==> config.mk <==
export PLATFORM = ihp-sg13g2
export DESIGN_NAME = fpu_slow_dispatch
export DESIGN_NICKNAME = d
export VERILOG_FILES = /design/src/rtl/fpu_pkg.sv /design/src/rtl/fpu_dispatch_chan.sv /design/src/rtl/fpu_slow_dispatch.sv
export SDC_FILE = /design/constraint.sdc
export NUM_CORES = 1
export LEC_CHECK = 0
export BUFFER_PORTS_ARGS = -buffer_cell sg13g2_buf_1
export CAP_MARGIN = 20
export CORE_ASPECT_RATIO = 1.75
export CORE_MARGIN = 24
export CORE_UTILIZATION = 35
export CTS_CLUSTER_SIZE = 8
export DETAILED_ROUTE_END_ITERATION = 8
export PLACE_DENSITY_LB_ADDON = 0.1
export SETUP_SLACK_MARGIN = 0.2
export SLEW_MARGIN = 25
export SYNTH_ARGS = -nofsm -noshare
export SYNTH_HDL_FRONTEND = slang
export SYNTH_SLANG_ARGS = --single-unit
export TNS_END_PERCENT = 50
==> constraint.sdc <==
create_clock -name clk -period 2.5 [get_ports clk]
set_clock_uncertainty 0.15 [all_clocks]
set_input_delay 0.125 -clock clk [delete_from_list [all_inputs] [get_ports clk]]
set_output_delay 0.125 -clock clk [all_outputs]
set_load 0.01 [all_outputs]
==> src/rtl/fpu_pkg.sv <==
// fpu_pkg: shared types and widths for the slow-FPU dispatch block.
package fpu_pkg;

    localparam int unsigned FP_REG_W = 5;
    localparam int unsigned DATA_W   = 32;

    typedef enum logic [1:0] {
        CH_IDLE  = 2'd0,
        CH_BUSY  = 2'd1,
        CH_DONE  = 2'd2,
        CH_DRAIN = 2'd3
    } ch_state_e;

endpackage

==> src/rtl/fpu_dispatch_chan.sv <==
// fpu_dispatch_chan: one slow-FPU channel -- state machine plus rd/result holding registers.
// Optional feature: FPU_SLOW_DISPATCH_BYPASS_EN lets a BUSY head channel retire on the
// same cycle its result arrives.
module fpu_dispatch_chan
    import fpu_pkg::*;
(
    input  logic                i_clk,
    input  logic                i_rst_n,
    input  logic                i_start,
    input  logic [FP_REG_W-1:0] i_rd,
    input  logic                i_valid,
    input  logic [DATA_W-1:0]   i_result,
    input  logic                i_retire,
    input  logic                i_flush,
    output ch_state_e           o_state,
    output logic [FP_REG_W-1:0] o_rd,
    output logic [DATA_W-1:0]   o_result
);

    ch_state_e           r_state;
    ch_state_e           w_state_nxt;
    logic [FP_REG_W-1:0] r_rd;
    logic [DATA_W-1:0]   r_result;

    // State register.
    always_ff @(posedge i_clk or negedge i_rst_n) begin
        if (!i_rst_n) r_state <= CH_IDLE;
        else          r_state <= w_state_nxt;
    end

    // Next-state logic.
    always_comb begin
        w_state_nxt = r_state;
        case (r_state)
            CH_IDLE: begin
                if (i_start) w_state_nxt = CH_BUSY;
            end
            CH_BUSY: begin
                // A result landing in the flush cycle completes the aborted op, so there is
                // nothing left to drain; waiting for a second pulse would hang the channel.
                if (i_flush) begin
                    w_state_nxt = i_valid ? CH_IDLE : CH_DRAIN;
                end else if (i_valid) begin
`ifdef FPU_SLOW_DISPATCH_BYPASS_EN
                    w_state_nxt = i_retire ? CH_IDLE : CH_DONE;
`else
                    w_state_nxt = CH_DONE;
`endif
                end
            end
            CH_DONE: begin
                if (i_flush || i_retire) w_state_nxt = CH_IDLE;
            end
            CH_DRAIN: begin
                if (i_valid) w_state_nxt = CH_IDLE;
            end
            default: w_state_nxt = CH_IDLE;
        endcase
    end

    // Capture destination register on issue and result on completion.
    always_ff @(posedge i_clk or negedge i_rst_n) begin
        if (!i_rst_n) begin
            r_rd     <= '0;
            r_result <= '0;
        end else begin
            if (i_start && (r_state == CH_IDLE)) r_rd <= i_rd;
            if ((r_state == CH_BUSY) && i_valid && !i_flush) r_result <= i_result;
        end
    end

    assign o_state  = r_state;
    assign o_rd     = r_rd;
    assign o_result = r_result;

endmodule

==> src/rtl/fpu_slow_dispatch.sv <==
// fpu_slow_dispatch: round-robin dispatch of slow FPU ops over N_CH channels with in-order
// writeback, flush/drain handling and register-hazard checks.
// Optional feature: FPU_SLOW_DISPATCH_BYPASS_EN forwards a head channel's result to writeback
// in the cycle it arrives.
module fpu_slow_dispatch
    import fpu_pkg::*;
#(
    parameter int unsigned N_CH  = 2,
    parameter int unsigned N_CHK = 3
) (
    input  logic                        clk,
    input  logic                        rst,
    input  logic                        issue_valid,
    input  logic [FP_REG_W-1:0]         issue_rd,
    output logic                        issue_ready,
    output logic [N_CH-1:0]             ch_en,
    input  logic [N_CH-1:0]             ch_valid,
    input  logic [DATA_W*N_CH-1:0]      ch_result,
    output logic                        wb_valid,
    output logic [FP_REG_W-1:0]         wb_rd,
    output logic [DATA_W-1:0]           wb_data,
    input  logic                        wb_ready,
    input  logic                        flush,
    input  logic [FP_REG_W*N_CHK-1:0]   chk_rd,
    output logic [N_CHK-1:0]            chk_hit,
    output logic [$clog2(N_CH+1)-1:0]   inflight
);

    localparam int unsigned PTR_W = (N_CH > 1) ? $clog2(N_CH) : 1;
    localparam int unsigned CNT_W = $clog2(N_CH + 1);
    localparam logic [PTR_W-1:0] PTR_LAST = PTR_W'(N_CH - 1);

    logic [PTR_W-1:0]    r_head;
    logic [PTR_W-1:0]    r_tail;
    ch_state_e           w_state [N_CH];
    logic [FP_REG_W-1:0] w_rd    [N_CH];
    logic [DATA_W-1:0]   w_res   [N_CH];
    logic [DATA_W-1:0]   w_lane  [N_CH];
    logic                w_accept;
    logic                w_retire;
    logic [N_CH-1:0]     w_retire_vec;

    function automatic logic [PTR_W-1:0] ptr_inc(input logic [PTR_W-1:0] p);
        return (p == PTR_LAST) ? '0 : p + PTR_W'(1);
    endfunction

    for (genvar gi = 0; gi < N_CH; gi++) begin : g_ch
        assign w_lane[gi] = ch_result[DATA_W*gi +: DATA_W];

        fpu_dispatch_chan u_chan (
            .i_clk    (clk),
            .i_rst_n  (rst),
            .i_start  (ch_en[gi]),
            .i_rd     (issue_rd),
            .i_valid  (ch_valid[gi]),
            .i_result (w_lane[gi]),
            .i_retire (w_retire_vec[gi]),
            .i_flush  (flush),
            .o_state  (w_state[gi]),
            .o_rd     (w_rd[gi]),
            .o_result (w_res[gi])
        );
    end

    // Issue acceptance: only the tail channel may take a new op.
    always_comb begin
        issue_ready = rst && (w_state[r_tail] == CH_IDLE) && !flush;
        w_accept    = issue_valid && issue_ready;
        ch_en       = '0;
        for (int unsigned i = 0; i < N_CH; i++) begin
            if (w_accept && (r_tail == PTR_W'(i))) ch_en[i] = 1'b1;
        end
    end

    // Writeback mux from the head channel and per-channel retire strobe.
    always_comb begin
        wb_valid = 1'b0;
        wb_rd    = '0;
        wb_data  = '0;
        if (w_state[r_head] == CH_DONE) begin
            wb_valid = 1'b1;
            wb_rd    = w_rd[r_head];
            wb_data  = w_res[r_head];
        end
`ifdef FPU_SLOW_DISPATCH_BYPASS_EN
        else if ((w_state[r_head] == CH_BUSY) && ch_valid[r_head]) begin
            wb_valid = 1'b1;
            wb_rd    = w_rd[r_head];
            wb_data  = w_lane[r_head];
        end
`endif
        w_retire     = wb_valid && wb_ready;
        w_retire_vec = '0;
        for (int unsigned i = 0; i < N_CH; i++) begin
            if (w_retire && (r_head == PTR_W'(i))) w_retire_vec[i] = 1'b1;
        end
    end

    // Hazard compare and in-flight count over BUSY/DONE channels.
    always_comb begin
        chk_hit  = '0;
        inflight = '0;
        for (int unsigned i = 0; i < N_CH; i++) begin
            if ((w_state[i] == CH_BUSY) || (w_state[i] == CH_DONE)) begin
                inflight = inflight + CNT_W'(1);
                for (int unsigned k = 0; k < N_CHK; k++) begin
                    if (w_rd[i] == chk_rd[FP_REG_W*k +: FP_REG_W]) chk_hit[k] = 1'b1;
                end
            end
        end
    end

    // Head/tail pointers; flush returns both to channel 0.
    always_ff @(posedge clk or negedge rst) begin
        if (!rst) begin
            r_head <= '0;
            r_tail <= '0;
        end else if (flush) begin
            r_head <= '0;
            r_tail <= '0;
        end else begin
            if (w_accept) r_tail <= ptr_inc(r_tail);
            if (w_retire) r_head <= ptr_inc(r_head);
        end
    end

endmodule

==> results of run 1 <==
-- cell usage in the layout, fill, tap and decap left out, drive strengths merged, types with 3 or more instances in the layout --
master       Yosys  final
nand3            4      4
xor2            10     10
nor3             5      5
nor2            42     42
dlygate4sd3      0     74
nand4            3      3
and2            39     39
dfrbpq          80     80
buf             36    192
a21oi           42     42
o21ai            9      9
or2              3      3
nand2            7      7
nor2b            4      4
inv              7      7
mux2            74     74
xnor2           23     23
nor4             3      3
-- repair_timing --
action / 4_1_cts / 5_1_grt
setup endpoints to repair: 0 / 0
hold endpoints to repair: 80 / 0
hold buffers: 74 / 0
-- cell type report --
| cell class | instances | area [um^2] | share of cell area, % |
|---|---|---|---|
| Sequential cell | 80 | 3920 | 37.5 |
| Clock buffer | 17 | 749 | 7.16 |
| Inverter | 7 | 38.1 | 0.364 |
| Timing Repair Buffer | 249 | 2490 | 23.8 |
| Multi-Input combinational cell | 272 | 3270 | 31.3 |
-- worst min-delay path by stage --
stage	startpoint	to	slack, ps	cells after the start
3_3_place_gp	g_ch[1].u_chan.o_result[4]$_DFFE_PN0P_	g_ch[1].u_chan.o_result[4]$_DFFE_PN0P_	160	1
3_5_place_dp	g_ch[1].u_chan.o_result[22]$_DFFE_PN0P_	g_ch[1].u_chan.o_result[22]$_DFFE_PN0P_	160	1
5_1_grt	rst	g_ch[0].u_chan.o_result[12]$_DFFE_PN0P_	50	1
6_report	rst	g_ch[0].u_chan.o_result[12]$_DFFE_PN0P_	40	1
4_1_cts	rst	g_ch[0].u_chan.o_result[12]$_DFFE_PN0P_	40	1
2_1_floorplan	rst	g_ch[0].u_chan.o_rd[0]$_DFFE_PN0P_	70	0
-- power by group --
group | internal (mW) | switching, mW
clock | 0.956 | 0.409
sequential | 2.22 | 0.166
combinational | 0.393 | 0.232
-- Yosys cell counts (all sizes together), types with 2 or more instances --
cell type / number
o21ai: 9
inv: 7
nand2: 7
dfrbpq: 80
nor4: 3
mux2: 74
a21oi: 42
xnor2: 23
xor2: 10
and2: 39
nor2: 42
nor3: 5
buf: 36
nand4: 3
nand2b: 2
or2: 3
nand3: 4
nor2b: 4
-- critical path, stage by stage (launching register included) --
cell and delay [ps]:
sg13g2_dfrbpq_1 230, sg13g2_inv_1 150, sg13g2_buf_1 200, sg13g2_buf_1 210, sg13g2_buf_1 210, sg13g2_a21oi_1 100
sg13g2_nor2_1 70, sg13g2_buf_1 120
-- per-layer routing --
metal   vias to the layer above  GRT usage (%)  wire, um
Metal5                        -              0         0
Metal4                        0              0       115
Metal1                     1838              -         -
Metal3                       24           10.9      8750
Metal2                     1555           16.5     10000
-- sequential cells by signal (all words and copies together), names as in the netlist --
| register | count |
|---|---|
| r_head | 1 |
| g_ch.u_chan.o_rd | 10 |
| r_tail | 1 |
| g_ch.u_chan.o_state | 4 |
| g_ch.u_chan.o_result | 64 |
-- logic make-up after synthesis --
group,Yosys count
AO/OA/AOI/OAI,51
XOR/XNOR,33
buffers and inverters,43
flip-flops,80
multiplexers,74
AND/OR/NAND/NOR,114
-- through the flow --
step / worst slack, ps / area [um^2] / hold slack, ps / cells / power [mW]
after detailed placement: 902 / 8500 / 158 / 534 / 2.96
after global routing: 415 / 10500 / 48.8 / 625 / 4.55
final: 646 / 10500 / 41.0 / 625 / 4.38
after CTS: 582 / 10500 / 42.9 / 625 / 4.41
after global placement: 949 / 8500 / 157 / 534 / 2.95
after floorplan: 1380 / 7650 / 72.0 / 395 / 2.78
==> results.md, run 1 <==
- Status: finished, violations left
- Violations in the final reports: fanout limit
- Clock-pin slew reported for the worst setup and hold paths after clock tree synthesis: 30 ps
- Number of tap instances: 0
- Number of max-fanout violations in the final report: 1
- Detailed router's first-iteration violation count: 153
- Avg Vias per Cell: 5.47
- Slack of the worst reg-to-reg path: 940 ps
- Static power due to leakage: roughly 760 nW
- Post-CTS setup buffer count: 0
- Clock latency at the later pin of the worst-skew pair: between 200 and 300 ps
- Area fraction in and, or, nand and nor cells after synthesis: roughly an eighth
- Crit path arrival time: 1580 ps
- Synthesized area per cell: just under 20 um^2
- Last element of the critical path: wb_data[29]
- Number of rows in the core area: 51
- Worst min-delay path category: primary input to asynchronous set/reset pin
- WP data required: around 2200 ps
- Synth unique cells: 27
- Post-synthesis compound-gate area fraction: 6.05%
- Crit path capture type: output port
- Cell taking the most area after synthesis: sg13g2_dfrbpq_1
- Number of buffers inserted during clock tree synthesis: 17
- Root buf cell: sg13g2_buf_8
- Final core utilization: between 40% and 50%
- Initial core utilization: a little over a third
- Global route overflow: 0
- Average wire per cell in the routed design: between 30 and 40 um
- Slew at the pin closest to its max-slew limit: around 420 ps
- Proportion of netlist area held by the largest area contributor: 51.2%
- Power density cells: 419 nW/um^2
- Crit path launch type: register
- Worst Path Max Fanout: 8
- Count of final max-slew check failures: 0
- Maximum number of pins on one net before global-route repair: 17
- Post-detailed-routing wire length: about 19 mm
- Number of nets produced by synthesis: 486
- # diodes: 0
- XOR/XNOR share of the synthesized area: under 10%
- Clock H-tree levels: 4
- Initial antenna violation count: 0
- Horizontal extent of the die: roughly 160 um
- Buffer levels on the longest clock path: 2
- Cell types with the largest area share after synthesis: sg13g2_dfrbpq_1 51%, sg13g2_mux2_1 18%, sg13g2_a21oi_1 5.0%
- Final hold vios: 0
- Number of global-route vias before repair: about 3.9k
- Largest voltage drop on the vdd net: ~0.0027 V
- Chip height: 244 um
- Summed instance area of the synthesized netlist: about 7600 um^2
- FF-to-FF path depth: 5
- Share of synthesized area spent on multiplexers: between 10% and 20%
- Register area share after synthesis: between 50% and 60%
- Synth warn: 1
- Max-Cap Viols: 0
- Flip-flop cell with the highest count after synthesis: sg13g2_dfrbpq_1
- GRT Resource Usage Total: about 6.7%
- Final RePlAce weighted congestion: between 0.5 and 0.6
- P&R area growth vs syn: 36.8%
- # DRC: 0
- Share of the clock period used by the worst path: approximately three quarters
- PortBufs: between 100 and 150
- Combinational family with the most area after synthesis: multiplexers
- Count of vias placed by the detailed router: between 3k and 4k
- Total negative slack for setup checks: 0 ps
- Headroom to the max-slew limit: between 80 and 90%
- Start point of the critical path: r_head$_DFFE_PN0P_
- CTS resizes: 0
- Die ar.: between 30000 and 40000 um^2
- Setup repair after global routing missed its margin: false
- CTS tree: done
- Detailed-routing iteration count for the pre-antenna-repair pass: 4
- Half-perimeter wire length after detailed placement: 15.1 mm
- Proportion of layout cells with a drive suffix above 1: approximately 3.5%
- Number of sinks on the clock net: 80
- # IOs: between 100 and 150
- FF+latch count, synth: 80
- Endpoint of the worst register-to-register path: g_ch[0].u_chan.o_result[25]$_DFFE_PN0P_
- Reg-to-reg startpoint: g_ch[0].u_chan.o_state[1]$_DFFE_PN0P_
- Global-route wire length before repair: roughly 28 mm
- Standard cell core area: 21500 um^2
- Fmax: 539 MHz
- Setup-failing EPs final: 0
- Number of routed nets with antenna violations: 0
- Filler cell count in the final layout: ~1.3k
- Minimum clock period: 1850 ps
- Class of the most critical setup path: register to output port
- Syn Inst Count: 395
- Final net count: between 700 and 800
Note: power is estimated with default switching activity, not from simulation.
==> inputs of run 2 (changes only) <==
clock period = 1.9 ns   (was 2.5 ns; I/O delays follow)
==> results.md, run 2 (same netlist as run 1, synthesis figures left out) <==
- Setup repair after global routing missed its margin: true
- Maximum number of pins on one net before global-route repair: 17
- Initial core utilization: a little over a third
- Metal2 demand-to-capacity share in global routing: 17.0%
- Standard cell core area: 21500 um^2
- Clock-pin slew reported for the worst setup and hold paths after clock tree synthesis: around 30 ps
- Detailed router's first-iteration violation count: 128
- # DRC: 0
- Class of the most critical setup path: primary input to register
- Number of sinks on the clock net: 80
- Crit path launch type: primary input
- Fmax: between 600 and 700 MHz
- Number of global-route vias before repair: between 3k and 4k
- Global route overflow: 0
- FF-to-FF path depth: 4
- Number of flip-flops in the largest register: between 60 and 70
- Final net count: roughly 720
- Chip height: roughly 240 um
- Root buf cell: sg13g2_buf_8
- GRT Resource Usage Total: around 7%
- Hold WS: between 70 and 80 ps
- PortBufs: around 140
- Proportion of layout cells with a drive suffix above 1: between 5 and 6%
- Count of vias placed by the detailed router: between 3k and 4k
- Number of routed nets with antenna violations: 0
- Initial antenna violation count: 0
- Max-Cap Viols: 0
- Final RePlAce weighted congestion: roughly 0.55
- # IOs: approximately 140
- Crit path capture type: register
- Worst min-delay path category: primary input to asynchronous set/reset pin
- Worst Path Max Fanout: 8
- Metal3 wire length: 8.95 mm
- Minimum clock period: between 1500 and 2000 ps
- Most common library cell in the layout ignoring fill and taps: sg13g2_buf_1
- Final core utilization: 49.2%
- Die ar.: slightly below 40000 um^2
- Headroom to the max-slew limit: between 80% and 90%
- Share of the clock period used by the worst path: a little over four fifths
- Post-detailed-routing wire length: 19.0 mm
- DP Area: approximately 8600 um^2
- Endpoint of the worst register-to-register path: g_ch[0].u_chan.o_result[14]$_DFFE_PN0P_
- Slew at the pin closest to its max-slew limit: about 370 ps
- Static power due to leakage: about 760 nW
- Setup-failing EPs final: 0
- Number of tap instances: 0
- Count of placed standard cells including taps: around 540
- Global-route wire length before repair: a little under 30 mm
- Power density cells: between 500 and 600 nW/um^2
- GRT Max-Usage Layer: Metal2
- Average wire per cell in the routed design: 30.1 um
- Slack of the worst reg-to-reg path: approximately 430 ps
- Crit path arrival time: 1610 ps
- Status: finished, violations left
- Detailed-routing iteration count for the pre-antenna-repair pass: 4
- Half-perimeter wire length after detailed placement: approximately 15 mm
- Largest voltage drop on the vdd net: between 0.004 and 0.005 V
- Reg-to-reg startpoint: g_ch[0].u_chan.o_state[1]$_DFFE_PN0P_
- Number of max-fanout violations in the final report: 1
- # diodes: 0
- Metal4 routed wirelength: 129 um
- Most frequent cells in the layout: 170 x sg13g2_buf_1, 80 x sg13g2_dfrbpq_1, 74 x sg13g2_mux2_1, 74 x sg13g2_dlygate4sd3_1
- GR Metal4 Demand/Resource: 0%
- Horizontal extent of the die: roughly 160 um
- Final Cell Area: approximately 11000 um^2
- Number of rows in the core area: slightly above 50
- Total negative slack for setup checks: 0 ps
- Clock latency at the later pin of the worst-skew pair: roughly 290 ps
- Count of final max-slew check failures: 0
- Sum of routed wire segments on Metal2: slightly below 10 mm
- Final hold vios: 0
- Avg Vias per Cell: 5.54
- Metal3 demand-to-capacity share in global routing: between 10 and 15%
- Number of buffers inserted during clock tree synthesis: 17
- WP data required: around 1900 ps
- Clock H-tree levels: 4
- Buffer levels on the longest clock path: 2
- Violations in the final reports: fanout limit
- CTS tree: done
- Post-Layout Cell Count: between 600 and 700
- P&R area growth vs syn: 38.2%
-- run 2: worst max path at each step --
stage | startpoint | to | slack (ps) | cells after the start
after floorplan | g_ch[0].u_chan.o_state[0]$_DFFE_PN0P_ | g_ch[0].u_chan.o_rd[0]$_DFFE_PN0P_ | 780 | 5
after global placement | flush | g_ch[0].u_chan.o_result[29]$_DFFE_PN0P_ | 380 | 6
after detailed placement | flush | g_ch[0].u_chan.o_result[25]$_DFFE_PN0P_ | 360 | 6
after CTS | r_head$_DFFE_PN0P_ | wb_data[28] | 190 | 6
after global routing | flush | g_ch[0].u_chan.o_result[14]$_DFFE_PN0P_ | 190 | 6
final | flush | g_ch[0].u_chan.o_result[14]$_DFFE_PN0P_ | 320 | 6
-- run 2: per-layer routing --
| metal | vias to the layer above | share of wire, % |
|---|---|---|
| Metal1 | 1868 | - |
| Metal4 | 0 | 0.68 |
| Metal5 | - | 0 |
| Metal2 | 1597 | 52 |
| Metal3 | 31 | 47 |
-- run 2: what timing repair did --
action | 4_1_cts | 5_1_grt
pin swaps | 0 | 1
gates resized for setup | 1 | 3
hold endpoints to repair | 80 | 0
setup buffers | 0 | 1
hold buffers | 74 | 0
setup endpoints to repair | 31 | 37
-- run 2: layout make-up --
class / count / area [um^2]
inverter: 7 / 39.9
timing repair buffer: 255 / 2580
clock buffer: 17 / 749
sequential: 80 / 3920
fill: 1233 / 10900
multi-input combinational: 272 / 3270
-- run 2: power breakdown --
group,internal [mW],switching [mW]
logic,0.526,0.309
registers,2.92,0.214
clock network,1.26,0.549
-- run 2: metrics by stage --
step | setup WS, ps | power (mW)
after floorplan | 779 | 3.65
after global placement | 378 | 3.90
after detailed placement | 360 | 3.90
after CTS | 190 | 5.82
after global routing | 191 | 6.01
final | 315 | 5.78
-- run 2: critical path, cell delays in order --
cell	delay (ps)
sg13g2_dlygate4sd3_1	370
sg13g2_buf_1	150
sg13g2_nor3_1	150
sg13g2_and2_1	320
sg13g2_buf_1	300
sg13g2_mux2_1	220
